===== config.mk =====
export PLATFORM = asap7
export DESIGN_NAME = ula_mul_div_flat
export DESIGN_NICKNAME = d
export VERILOG_FILES = /design/src/rtl/ula_md_pkg.sv /design/src/rtl/ula_mul_div_if.sv /design/src/rtl/ula_md_core.sv /design/src/rtl/ula_mul_div.sv /design/src/flat_wrapper.sv
export SDC_FILE = /design/constraint.sdc
export NUM_CORES = 2
export LEC_CHECK = 0
export BUFFER_PORTS_ARGS = -buffer_cell BUFx3_ASAP7_75t_R
export CAP_MARGIN = 10
export CORE_ASPECT_RATIO = 1.75
export CORE_MARGIN = 1.5
export CORE_UTILIZATION = 57
export CORNER = TC
export DETAILED_ROUTE_END_ITERATION = 16
export PLACE_DENSITY = 0.8
export RECOVER_POWER = 100
export SYNTH_ARGS = -nofsm -noshare
export SYNTH_HDL_FRONTEND = slang
export SYNTH_HIERARCHICAL = 1
export SYNTH_MINIMUM_KEEP_SIZE = 0
export SYNTH_SLANG_ARGS = --single-unit

===== constraint.sdc =====
# times in ps, capacitances in fF
create_clock -name clk -period 740 [get_ports clk]
set_input_delay 74 -clock clk [delete_from_list [all_inputs] [get_ports clk]]
set_output_delay 74 -clock clk [all_outputs]
set_load 1 [all_outputs]

===== src/rtl/ula_md_pkg.sv =====
// ============================================================================
// Module   : ula_md_pkg
// Brief    : Shared types and helpers for the RV64M multiply/divide unit.
// Revision : 1.0
// ============================================================================
`default_nettype none

package ula_md_pkg;

    localparam int MD_WIDTH = 64;

    typedef enum logic [2:0] {
        MUL    = 3'b000,
        MULH   = 3'b001,
        MULHSU = 3'b010,
        MULHU  = 3'b011,
        DIV    = 3'b100,
        DIVU   = 3'b101,
        REM    = 3'b110,
        REMU   = 3'b111
    } md_op_t;

    typedef enum logic [1:0] {
        IDLE = 2'd0,
        CALC = 2'd1,
        FIX  = 2'd2,
        FIN  = 2'd3
    } md_state_t;

    // MUL only keeps the low half, which is sign-agnostic, so it runs unsigned.
    function automatic logic op_a_signed(input md_op_t op);
        return (op == MULH) || (op == MULHSU) || (op == DIV) || (op == REM);
    endfunction

    function automatic logic op_b_signed(input md_op_t op);
        return (op == MULH) || (op == DIV) || (op == REM);
    endfunction

endpackage

`default_nettype wire


===== src/rtl/ula_mul_div_if.sv =====
// ============================================================================
// Module   : ula_mul_div_if
// Brief    : Request/response bundle between the control FSM and the M unit.
// Revision : 1.0
// ============================================================================
`default_nettype none

interface ula_mul_div_if #(
    parameter int WIDTH = 64
);
    logic             START;
    logic [2:0]       OP;
    logic [WIDTH-1:0] A;
    logic [WIDTH-1:0] B;
    logic             BUSY;
    logic             DONE;
    logic [WIDTH-1:0] RESULT;
    logic             DIV_ZERO;

    modport master (
        output START, OP, A, B,
        input  BUSY, DONE, RESULT, DIV_ZERO
    );

    modport slave (
        input  START, OP, A, B,
        output BUSY, DONE, RESULT, DIV_ZERO
    );
endinterface

`default_nettype wire


===== src/rtl/ula_md_core.sv =====
// ============================================================================
// Module   : ula_md_core
// Brief    : Unsigned one-bit-per-cycle shift-add multiplier / restoring divider.
// Revision : 1.0
// ============================================================================
`default_nettype none

module ula_md_core #(
    parameter int WIDTH = 64
) (
    input  wire logic               clk,
    input  wire logic               rst_n,
    input  wire logic               i_start,
    input  wire logic               i_run,
    input  wire logic               i_is_div,
    input  wire logic [WIDTH-1:0]   i_a,
    input  wire logic [WIDTH-1:0]   i_b,
    output logic                    o_last,
    output logic [2*WIDTH-1:0]      o_raw
);

    localparam int CW = $clog2(WIDTH);

    logic [WIDTH-1:0] r_acc;
    logic [WIDTH-1:0] r_lo;
    logic [WIDTH-1:0] r_b;
    logic [CW-1:0]    r_cnt;
    logic             r_is_div;

    logic [WIDTH:0]   w_add;
    logic [WIDTH:0]   w_shl;
    logic [WIDTH:0]   w_trial;
    logic             w_take;

    assign w_add   = {1'b0, r_acc} + (r_lo[0] ? {1'b0, r_b} : {(WIDTH+1){1'b0}});
    assign w_shl   = {r_acc, r_lo[WIDTH-1]};
    assign w_trial = w_shl - {1'b0, r_b};
    // The partial remainder stays below the divisor, so bit WIDTH is a true sign.
    assign w_take  = ~w_trial[WIDTH];

    assign o_last = (r_cnt == CW'(WIDTH-1));
    assign o_raw  = {r_acc, r_lo};

    always_ff @(posedge clk or negedge rst_n) begin
        if (!rst_n) begin
            r_acc    <= '0;
            r_lo     <= '0;
            r_b      <= '0;
            r_cnt    <= '0;
            r_is_div <= 1'b0;
        end else if (i_start) begin
            r_acc    <= '0;
            r_lo     <= i_a;
            r_b      <= i_b;
            r_cnt    <= '0;
            r_is_div <= i_is_div;
        end else if (i_run) begin
            r_cnt <= r_cnt + 1'b1;
            if (r_is_div) begin
                r_acc <= w_take ? w_trial[WIDTH-1:0] : w_shl[WIDTH-1:0];
                r_lo  <= {r_lo[WIDTH-2:0], w_take};
            end else begin
                r_acc <= w_add[WIDTH:1];
                r_lo  <= {w_add[0], r_lo[WIDTH-1:1]};
            end
        end
    end

endmodule

`default_nettype wire


===== src/rtl/ula_mul_div.sv =====
// ============================================================================
// Module   : ula_mul_div
// Brief    : RV64M multicycle multiply/divide unit: FSM, sign fix-up, result select.
// Revision : 1.0
// ============================================================================
`default_nettype none

module ula_mul_div
    import ula_md_pkg::*;
#(
    parameter int WIDTH = MD_WIDTH
) (
    input  wire logic       clk,
    input  wire logic       rst_n,
    ula_mul_div_if.slave    bus
);

    localparam logic [1:0] ST_IDLE = IDLE;
    localparam logic [1:0] ST_CALC = CALC;
    localparam logic [1:0] ST_FIX  = FIX;
    localparam logic [1:0] ST_FIN  = FIN;

    logic [1:0]       r_state;
    logic             r_busy;
    logic             r_done;
    logic             r_dz;
    logic [WIDTH-1:0] r_result;
    md_op_t           r_op;
    logic             r_a_neg;
    logic             r_b_neg;
    logic             r_b_zero;
    logic [WIDTH-1:0] r_a;

    md_op_t             w_op;
    logic               w_accept;
    logic               w_a_neg;
    logic               w_b_neg;
    logic [WIDTH-1:0]   w_a_mag;
    logic [WIDTH-1:0]   w_b_mag;
    logic               w_last;
    logic [2*WIDTH-1:0] w_raw;
    logic [2*WIDTH-1:0] w_prod_s;
    logic [WIDTH-1:0]   w_quo_s;
    logic [WIDTH-1:0]   w_rem_s;
    logic [WIDTH-1:0]   w_result;
    logic               w_dz;

    assign w_op     = md_op_t'(bus.OP);
    assign w_accept = bus.START && ((r_state == ST_IDLE) || (r_state == ST_FIN));
    assign w_a_neg  = op_a_signed(w_op) & bus.A[WIDTH-1];
    assign w_b_neg  = op_b_signed(w_op) & bus.B[WIDTH-1];
    // Negating the most-negative value wraps to 2^(WIDTH-1), the correct magnitude.
    assign w_a_mag  = w_a_neg ? -bus.A : bus.A;
    assign w_b_mag  = w_b_neg ? -bus.B : bus.B;

    ula_md_core #(
        .WIDTH (WIDTH)
    ) u_core (
        .clk      (clk),
        .rst_n    (rst_n),
        .i_start  (w_accept),
        .i_run    (r_state == ST_CALC),
        .i_is_div (bus.OP[2]),
        .i_a      (w_a_mag),
        .i_b      (w_b_mag),
        .o_last   (w_last),
        .o_raw    (w_raw)
    );

    assign w_prod_s = (r_a_neg ^ r_b_neg) ? -w_raw : w_raw;
    assign w_quo_s  = (r_a_neg ^ r_b_neg) ? -w_raw[WIDTH-1:0] : w_raw[WIDTH-1:0];
    assign w_rem_s  = r_a_neg ? -w_raw[2*WIDTH-1:WIDTH] : w_raw[2*WIDTH-1:WIDTH];
    assign w_dz     = r_op[2] & r_b_zero;

    always_comb begin
        w_result = w_prod_s[WIDTH-1:0];
        case (r_op)
            MULH, MULHSU, MULHU: w_result = w_prod_s[2*WIDTH-1:WIDTH];
            DIV, DIVU:           w_result = r_b_zero ? {WIDTH{1'b1}} : w_quo_s;
            REM, REMU:           w_result = r_b_zero ? r_a : w_rem_s;
            default:             w_result = w_prod_s[WIDTH-1:0];
        endcase
    end

    always_ff @(posedge clk or negedge rst_n) begin
        if (!rst_n) begin
            r_state  <= ST_IDLE;
            r_busy   <= 1'b0;
            r_done   <= 1'b0;
            r_dz     <= 1'b0;
            r_result <= '0;
            r_op     <= MUL;
            r_a_neg  <= 1'b0;
            r_b_neg  <= 1'b0;
            r_b_zero <= 1'b0;
            r_a      <= '0;
        end else begin
            r_done <= 1'b0;
            case (r_state)
                ST_IDLE, ST_FIN: begin
                    if (w_accept) begin
                        r_op     <= w_op;
                        r_a_neg  <= w_a_neg;
                        r_b_neg  <= w_b_neg;
                        r_b_zero <= (bus.B == '0);
                        r_a      <= bus.A;
                        r_busy   <= 1'b1;
                        r_state  <= ST_CALC;
                    end else begin
                        r_state  <= ST_IDLE;
                    end
                end
                ST_CALC: begin
                    if (w_last) begin
                        r_state <= ST_FIX;
                    end
                end
                ST_FIX: begin
                    r_result <= w_result;
                    r_dz     <= w_dz;
                    r_done   <= 1'b1;
                    r_busy   <= 1'b0;
                    r_state  <= ST_FIN;
                end
                default: r_state <= ST_IDLE;
            endcase
        end
    end

    assign bus.BUSY     = r_busy;
    assign bus.DONE     = r_done;
    assign bus.RESULT   = r_result;
    assign bus.DIV_ZERO = r_dz;

endmodule

`default_nettype wire


===== src/flat_wrapper.sv =====
// flat-port wrapper written by rule: the top's interface ports become plain ports
module ula_mul_div_flat import ula_md_pkg::*;
#(
    parameter int WIDTH = MD_WIDTH
)
  (clk, rst_n, bus_START, bus_OP, bus_A, bus_B, bus_BUSY, bus_DONE, bus_RESULT, bus_DIV_ZERO);
  ula_mul_div_if #(.WIDTH(WIDTH)) bus_i ();
  input  wire logic clk;
  input  wire logic rst_n;
  input wire logic [$bits(bus_i.START)-1:0] bus_START;
  input wire logic [$bits(bus_i.OP)-1:0] bus_OP;
  input wire logic [$bits(bus_i.A)-1:0] bus_A;
  input wire logic [$bits(bus_i.B)-1:0] bus_B;
  output wire logic [$bits(bus_i.BUSY)-1:0] bus_BUSY;
  output wire logic [$bits(bus_i.DONE)-1:0] bus_DONE;
  output wire logic [$bits(bus_i.RESULT)-1:0] bus_RESULT;
  output wire logic [$bits(bus_i.DIV_ZERO)-1:0] bus_DIV_ZERO;
  assign bus_i.START = bus_START;
  assign bus_i.OP = bus_OP;
  assign bus_i.A = bus_A;
  assign bus_i.B = bus_B;
  assign bus_BUSY = bus_i.BUSY;
  assign bus_DONE = bus_i.DONE;
  assign bus_RESULT = bus_i.RESULT;
  assign bus_DIV_ZERO = bus_i.DIV_ZERO;
  ula_mul_div #(.WIDTH(WIDTH)) u_core (.clk(clk), .rst_n(rst_n), .bus(bus_i));
endmodule

* Yosys cells after proc, flatten, opt, wreduce, memory -nomap -nowiden
Cells that the tools add are included.
** Storage, ports and cells
- Register bits :: 338
- Word-level logic and storage cells :: 86
** Operators by class
- Add/sub/neg operators :: 8
- Equal/unequal tests :: 17
- Mux-type cells :: 24
- Bitwise operators :: 5
- Reductions and logical operators :: 17
** Operators by type and width (number)
- $mux 64 :: 14
- $neg 64->64 :: 4
- $pmux 64 s3 :: 1
- $mux 128 :: 1
- $neg 128->128 :: 1
- $add 64x65->65 :: 1
- $sub 65x64->65 :: 1
- $logic_not 64->1 :: 1
- $eq 3x3->1 const B :: 6
- $mux 6 :: 2
- $eq 3x2->1 const B :: 3
- $add 6x1->6 const B :: 1
- $eq 3x1->1 const B :: 2
- $eq 6x6->1 const B :: 1
- $logic_or 1x1->1 :: 6
- $pmux 2 s3 :: 1
- $reduce_or 2->1 :: 3
- $eq 2x2->1 const B :: 2
- $reduce_and 2->1 :: 2
- $reduce_bool 2->1 :: 2
- $and 1x1->1 :: 3
- $mux 1 :: 3
- $reduce_or 3->1 :: 1
- $eq 2x1->1 const B :: 1
- 8 further kinds :: 8

* Logic depth before layout (Yosys ltp)
- Word-level depth :: 7
- Mapped depth :: 23
- Gate-level depth less buffers :: 14

* Cells and area by module
Netlist, hierarchy kept.
** Modules (own cells, without submodules)
- ula_md_core :: times used 1, cells an instance 2863, area an instance 355.723 um^2, seq. area each 75.437 um^2
- ula_mul_div :: times used 1, cells an instance 2011, area an instance 245.731 um^2, seq. area each 52.692 um^2

* Worst setup path before layout
No wires, ideal clock.
- Kind :: flip-flop to flip-flop
- From :: register u_core.u_core.r_lo[0]
- To :: register u_core.u_core.r_acc[61]
- Setup time :: 21.9 ps
- Arrival time :: 703.2 ps
- Data required time :: 718.1 ps
- Path slack :: 15.0 ps
- Stages on the path, launching flop included :: 24
- Path buffers :: 9
- Path through :: DFFASRHQNx1 BUFx6f BUFx6f BUFx4f BUFx6f BUFx6f BUFx3 BUFx6f BUFx6f BUFx3 OR3x1 FAx1 INVx1 OA21x2 OA21x2 OA211x2 OA211x2 OR3x1 OA21x2 OAI21x1 AO221x1 XOR2x1 AND2x2 AO221x1
** Between the ends
- Cells in the longest elaborated chain, start to end :: 5
** RTL lines
- from (decl) :: line ula_md_core.sv:25 : logic [WIDTH-1:0] r_lo;
- from (signal assigned) :: line ula_md_core.sv:53 : r_lo <= i_a;
- from (signal assigned) :: line ula_md_core.sv:61 : r_lo <= {r_lo[WIDTH-2:0], w_take};
- from (signal assigned) :: line ula_md_core.sv:64 : r_lo <= {w_add[0], r_lo[WIDTH-1:1]};
- $mux 64 :: line ula_md_core.sv:35 : assign w_add = {1'b0, r_acc} + (r_lo[0] ? {1'b0, r_b} : {(WIDTH+1){1'b0}});
- $add 64x65->65 :: line ula_md_core.sv:35
- $mux 64 :: line ula_md_core.sv:59 : if (r_is_div) begin
- $mux 64 :: line ula_md_core.sv:57 : end else if (i_run) begin
- $mux 64 :: line ula_md_core.sv:51 : end else if (i_start) begin
- to (signal assigned) :: line ula_md_core.sv:60 : r_acc <= w_take ? w_trial[WIDTH-1:0] : w_shl[WIDTH-1:0];
- to (signal assigned) :: line ula_md_core.sv:63 : r_acc <= w_add[WIDTH:1];
- to (decl) :: line ula_md_core.sv:24 : logic [WIDTH-1:0] r_acc;
No other way between the ends. The select of a mux whose other input is x is not followed.
A chain may end at the register's enable or synchronous reset.

* Final worst setup path
- From :: register u_core.r_state[0]
- To :: register u_core.u_core.r_lo[62]
** Between the ends
- Cells in the longest elaborated chain, start to end :: 4
** RTL lines
- from (decl) :: line ula_mul_div.sv:23 : logic [1:0] r_state;
- from (signal assigned) :: line ula_mul_div.sv:87 : r_state <= ST_IDLE;
- from (signal assigned) :: line ula_mul_div.sv:108 : r_state <= ST_CALC;
- from (signal assigned) :: line ula_mul_div.sv:110 : r_state <= ST_IDLE;
- $eq 2x2->1 or $logic_not 2->1 (tied branches) :: line ula_mul_div.sv:49 : assign w_accept = bus.START && ((r_state == ST_IDLE) || (r_state == ST_FIN));
- $logic_or 1x1->1 :: line ula_mul_div.sv:49
- $logic_and 1x1->1 :: line ula_mul_div.sv:49
- $mux 64 or $reduce_bool 2->1 (tied branches)
Several ways; a longest one is shown, not always the timed one.

==> results.tsv <==
metric	value	unit
Die Area	1270	um2
CP max stage delay	129	ps
P_sw	3.89	mW
CTS Hold Bufs	3	
number of core rows	158	
GR Util M3	39.2	%
power share of the clock group	5.6	%
top cell type's share of synthesized area	21.3	%
Cell Pwr Density	13400	nW/um2
Slew Limit Fails	492	
clk_skew	9.95	ps
RSZ-0062 raised after global routing	no	
Worst-Margin Slew	446	ps
wirelength, routed	19700	um
XOR/XNOR Fraction of Synth Area	15.9	%
layout cell share with drive strength beyond 1	39.1	%
non-filler cells, final	5482	
via count	51500	
Die W	27.6	um
Slew HR	-39.5	%
maximum vdd drop	4.88	mV
DR vias/cell	9.39	
Synth Area per Inst	0.123	um2
switching fraction of total power	46.2	%
fin crit share	92.0	%
largest net degree at the start of global routing	119	
largest family of logic cells by synthesized area	compound AO/OA/AOI/OAI gates	
DP Wirelength	15500	um
post-CTS setup buffers	0	
CTS tree	built	
post-synthesis compound-gate area fraction	27.4	%
critical path data required time	801	ps
simple-gate share of the synthesized area	26.3	%
total track usage	17.7	%
total power	8.43	mW
Critical Path AT	742	ps
effective utilization at floorplan	57.5	%
Netlist cell types	58	
post-route ant nets	0	
Boundary Pins	201	
Syn. warnings	34	
Synth area leader	DFFASRHQNx1	
GR Util M2	31.0	%
TritonCTS Sinks	338	
leakage power	467	nW
Die H	46.0	um
Final #Nets	5292	
Inst Count DP	5447	
hold slack	11.3	ps
worst-path cell chain	INVx1 -> AND2x2 -> OR3x1 -> BUFx2 -> INVx4 -> BUFx3 -> AO221x1	
synthesized-area fraction occupied by adder cells	1.70	%
status	finished, violations left	
post-cts sizing count	0	
Post-synth ARST share	100	%
crit-path max FO	116	
combinational power share	78.2	%
Synth Cell Area	601	um2
min cycle time layout	681	ps
Reg power frac	16.2	%
setup TNS	0	ps
total CTS buffers	19	
final-layout fill cell count	5731	
PortBufs	200	
Setup violations, final	0	
DRT iter0 DRCs	1223	
clock latency on the worst-skew pair	85	ps
Synth Register Bits	338	
Seq/Total Area, Yosys	21.3	%
GPL Wtd Cong	0.713	
register clock-pin slew on the reported worst setup and hold paths	20	ps
number of diodes	0	
top cells by area, synth	DFFASRHQNx1, XNOR2x2, AO21x1	
fmax	1.47	GHz
Int Power	4.53	mW
synthesis-to-layout area growth	4.80	%
# DRC	0	
largest buffer count on any clock path	3	
First-pass DRT Iterations	6	
Slowest-stage cell, CP	BUFx3	
number of global-route vias before repair	45100	
prevailing post-synth register cell	DFFASRHQNx1	
Final Hold Fails	0	
Root Driver	BUFx16f	
Worst Setup Path Type	reg -> reg	
GR peak layer	M3	
first-pass GRT wire length	27600	um
placed cell area	621	um2
Final Instance Area	630	um2
failing checks	max-capacitance violations, max-slew violations	
WL per Instance	3.59	um
startpoint class of the critical path	flop	
Hold WC Path Type	in -> reg	
H-tree depth	1	
crit end category	flop	
CORE AREA	1050	um2
M4 Track Usage GR	2.42	%
post-synthesis cell count	4874	
Max Cap Violations	1	
GRT overflow	0	
==> registers in the layout, indices dropped and copies added, names as in the netlist, 2 cells and up <==
name,count
u_core/bus.RESULT,64
u_core/r_a,64
u_core/u_core/r_acc,64
u_core/u_core/r_b,64
u_core/u_core/r_lo,64
u_core/u_core/r_cnt,6
u_core/r_op,3
u_core/r_state,2
==> power groups by stage <==
| stage | clock (mW) | sequential (mW) | combinational, mW |
|---|---|---|---|
| floorplan | 0 | 1.08 | 5.94 |
| global placement | 0 | 1.36 | 6.39 |
| detailed placement | 0 | 1.36 | 6.43 |
| CTS | 0.470 | 1.35 | 6.45 |
| global route | 0.486 | 1.37 | 6.71 |
| finish | 0.474 | 1.36 | 6.59 |
==> per-layer routing <==
layer / vias up / routed length, um
M1: 17500 / -
M2: 27800 / 4770
M3: 5042 / 10100
M4: 1080 / 2250
M5: 49 / 2330
M6: 34 / 24
M7: - / 187
==> Yosys cell counts, drive strengths merged, types with 28 or more instances <==
master,count
OA211,168
AND2,343
AOI21,78
AND3,101
OR3,245
OA22,28
DFFASRHQN,338
AO32,69
XOR2,186
OAI21,73
OR2,149
INV,337
AO221,147
AND4,36
AO21,468
BUF,344
XNOR2,408
OR4,205
MAJ,75
NAND2,298
NOR2,280
OA21,284
OR5,41
==> layout by cell type, fill, tap and decap left out, types with 78 or more instances in the layout <==
cell type	n
AO21x1	466
AND3x1	99
BUFx2	86
TIEHIx1	338
OR2x2	149
OR4x1	205
DFFASRHQNx1	338
AOI21x1	78
OA211x2	168
OA21x2	284
XOR2x2	185
AO221x1	147
OR3x1	244
XNOR2x2	373
BUFx3	176
AND2x2	338
NAND2x1	297
NOR2x1	280
INVx1	292
==> cells by family (layout without fill, tap and decap cells) <==
| kind of cell | Yosys count | count (layout) |
|---|---|---|
| other | 2 | 338 |
| DFF | 338 | 338 |
| AOI/OAI and AO/OA | 1455 | 1455 |
| buffers and inverters | 681 | 637 |
| adders and majority gates | 77 | 77 |
| and+or+nand+nor | 1727 | 1727 |
| xor gates and xnor gates | 594 | 594 |
==> stage by stage <==
step | setup WS, ps | util, %
5_1_grt | 52.1 | 60.3
3_5_place_dp | 124 | 59.4
3_3_place_gp | 128 | 59.4
6_report | 59.2 | 60.3
2_1_floorplan | 15.0 | -
4_1_cts | 118 | 60.4
==> final cells by class <==
type | count | area [um2] | area share [%]
flip-flops and latches | 338 | 128 | 20.3
inverters | 337 | 15.6 | 2.48
clock buffers | 22 | 8.31 | 1.32
well taps | 316 | 9.21 | 1.46
repair buffers | 269 | 23.2 | 3.68
clock inverters | 9 | 1.56 | 0.247
tie cells | 338 | 14.8 | 2.35
multi-input cells | 3853 | 430 | 68.1
==> worst paths after layout <==
path | from | end | slack (ps) | depth (start not counted)
setup reg to reg | u_core/r_state[0]$_DFFE_PN0P_ | u_core/u_core/r_lo[62]$_DFFE_PN0P_ | 59 | 7
max in group asynchronous | rst_n | u_core/u_core/r_lo[44]$_DFFE_PN0P_ | 335 | 4
hold / removal | bus_OP[1] | u_core/r_op[1]$_DFFE_PN0P_ | 11 | 2
hold reg to reg | u_core/bus.RESULT[37]$_DFFE_PN0P_ | u_core/bus.RESULT[37]$_DFFE_PN0P_ | 58 | 1
min in group asynchronous | rst_n | u_core/u_core/r_b[14]$_DFFE_PN0P_ | 73 | 3
setup / recovery | u_core/r_state[0]$_DFFE_PN0P_ | u_core/u_core/r_lo[62]$_DFFE_PN0P_ | 59 | 7
==> critical path: cells and delay by family (launching register included) <==
family          cells  cell delay, ps
buf+inv             4             277
simple gates        2             106
compound gates      1              89
flops               1              82
Note: power is estimated with default switching activity, not from simulation.
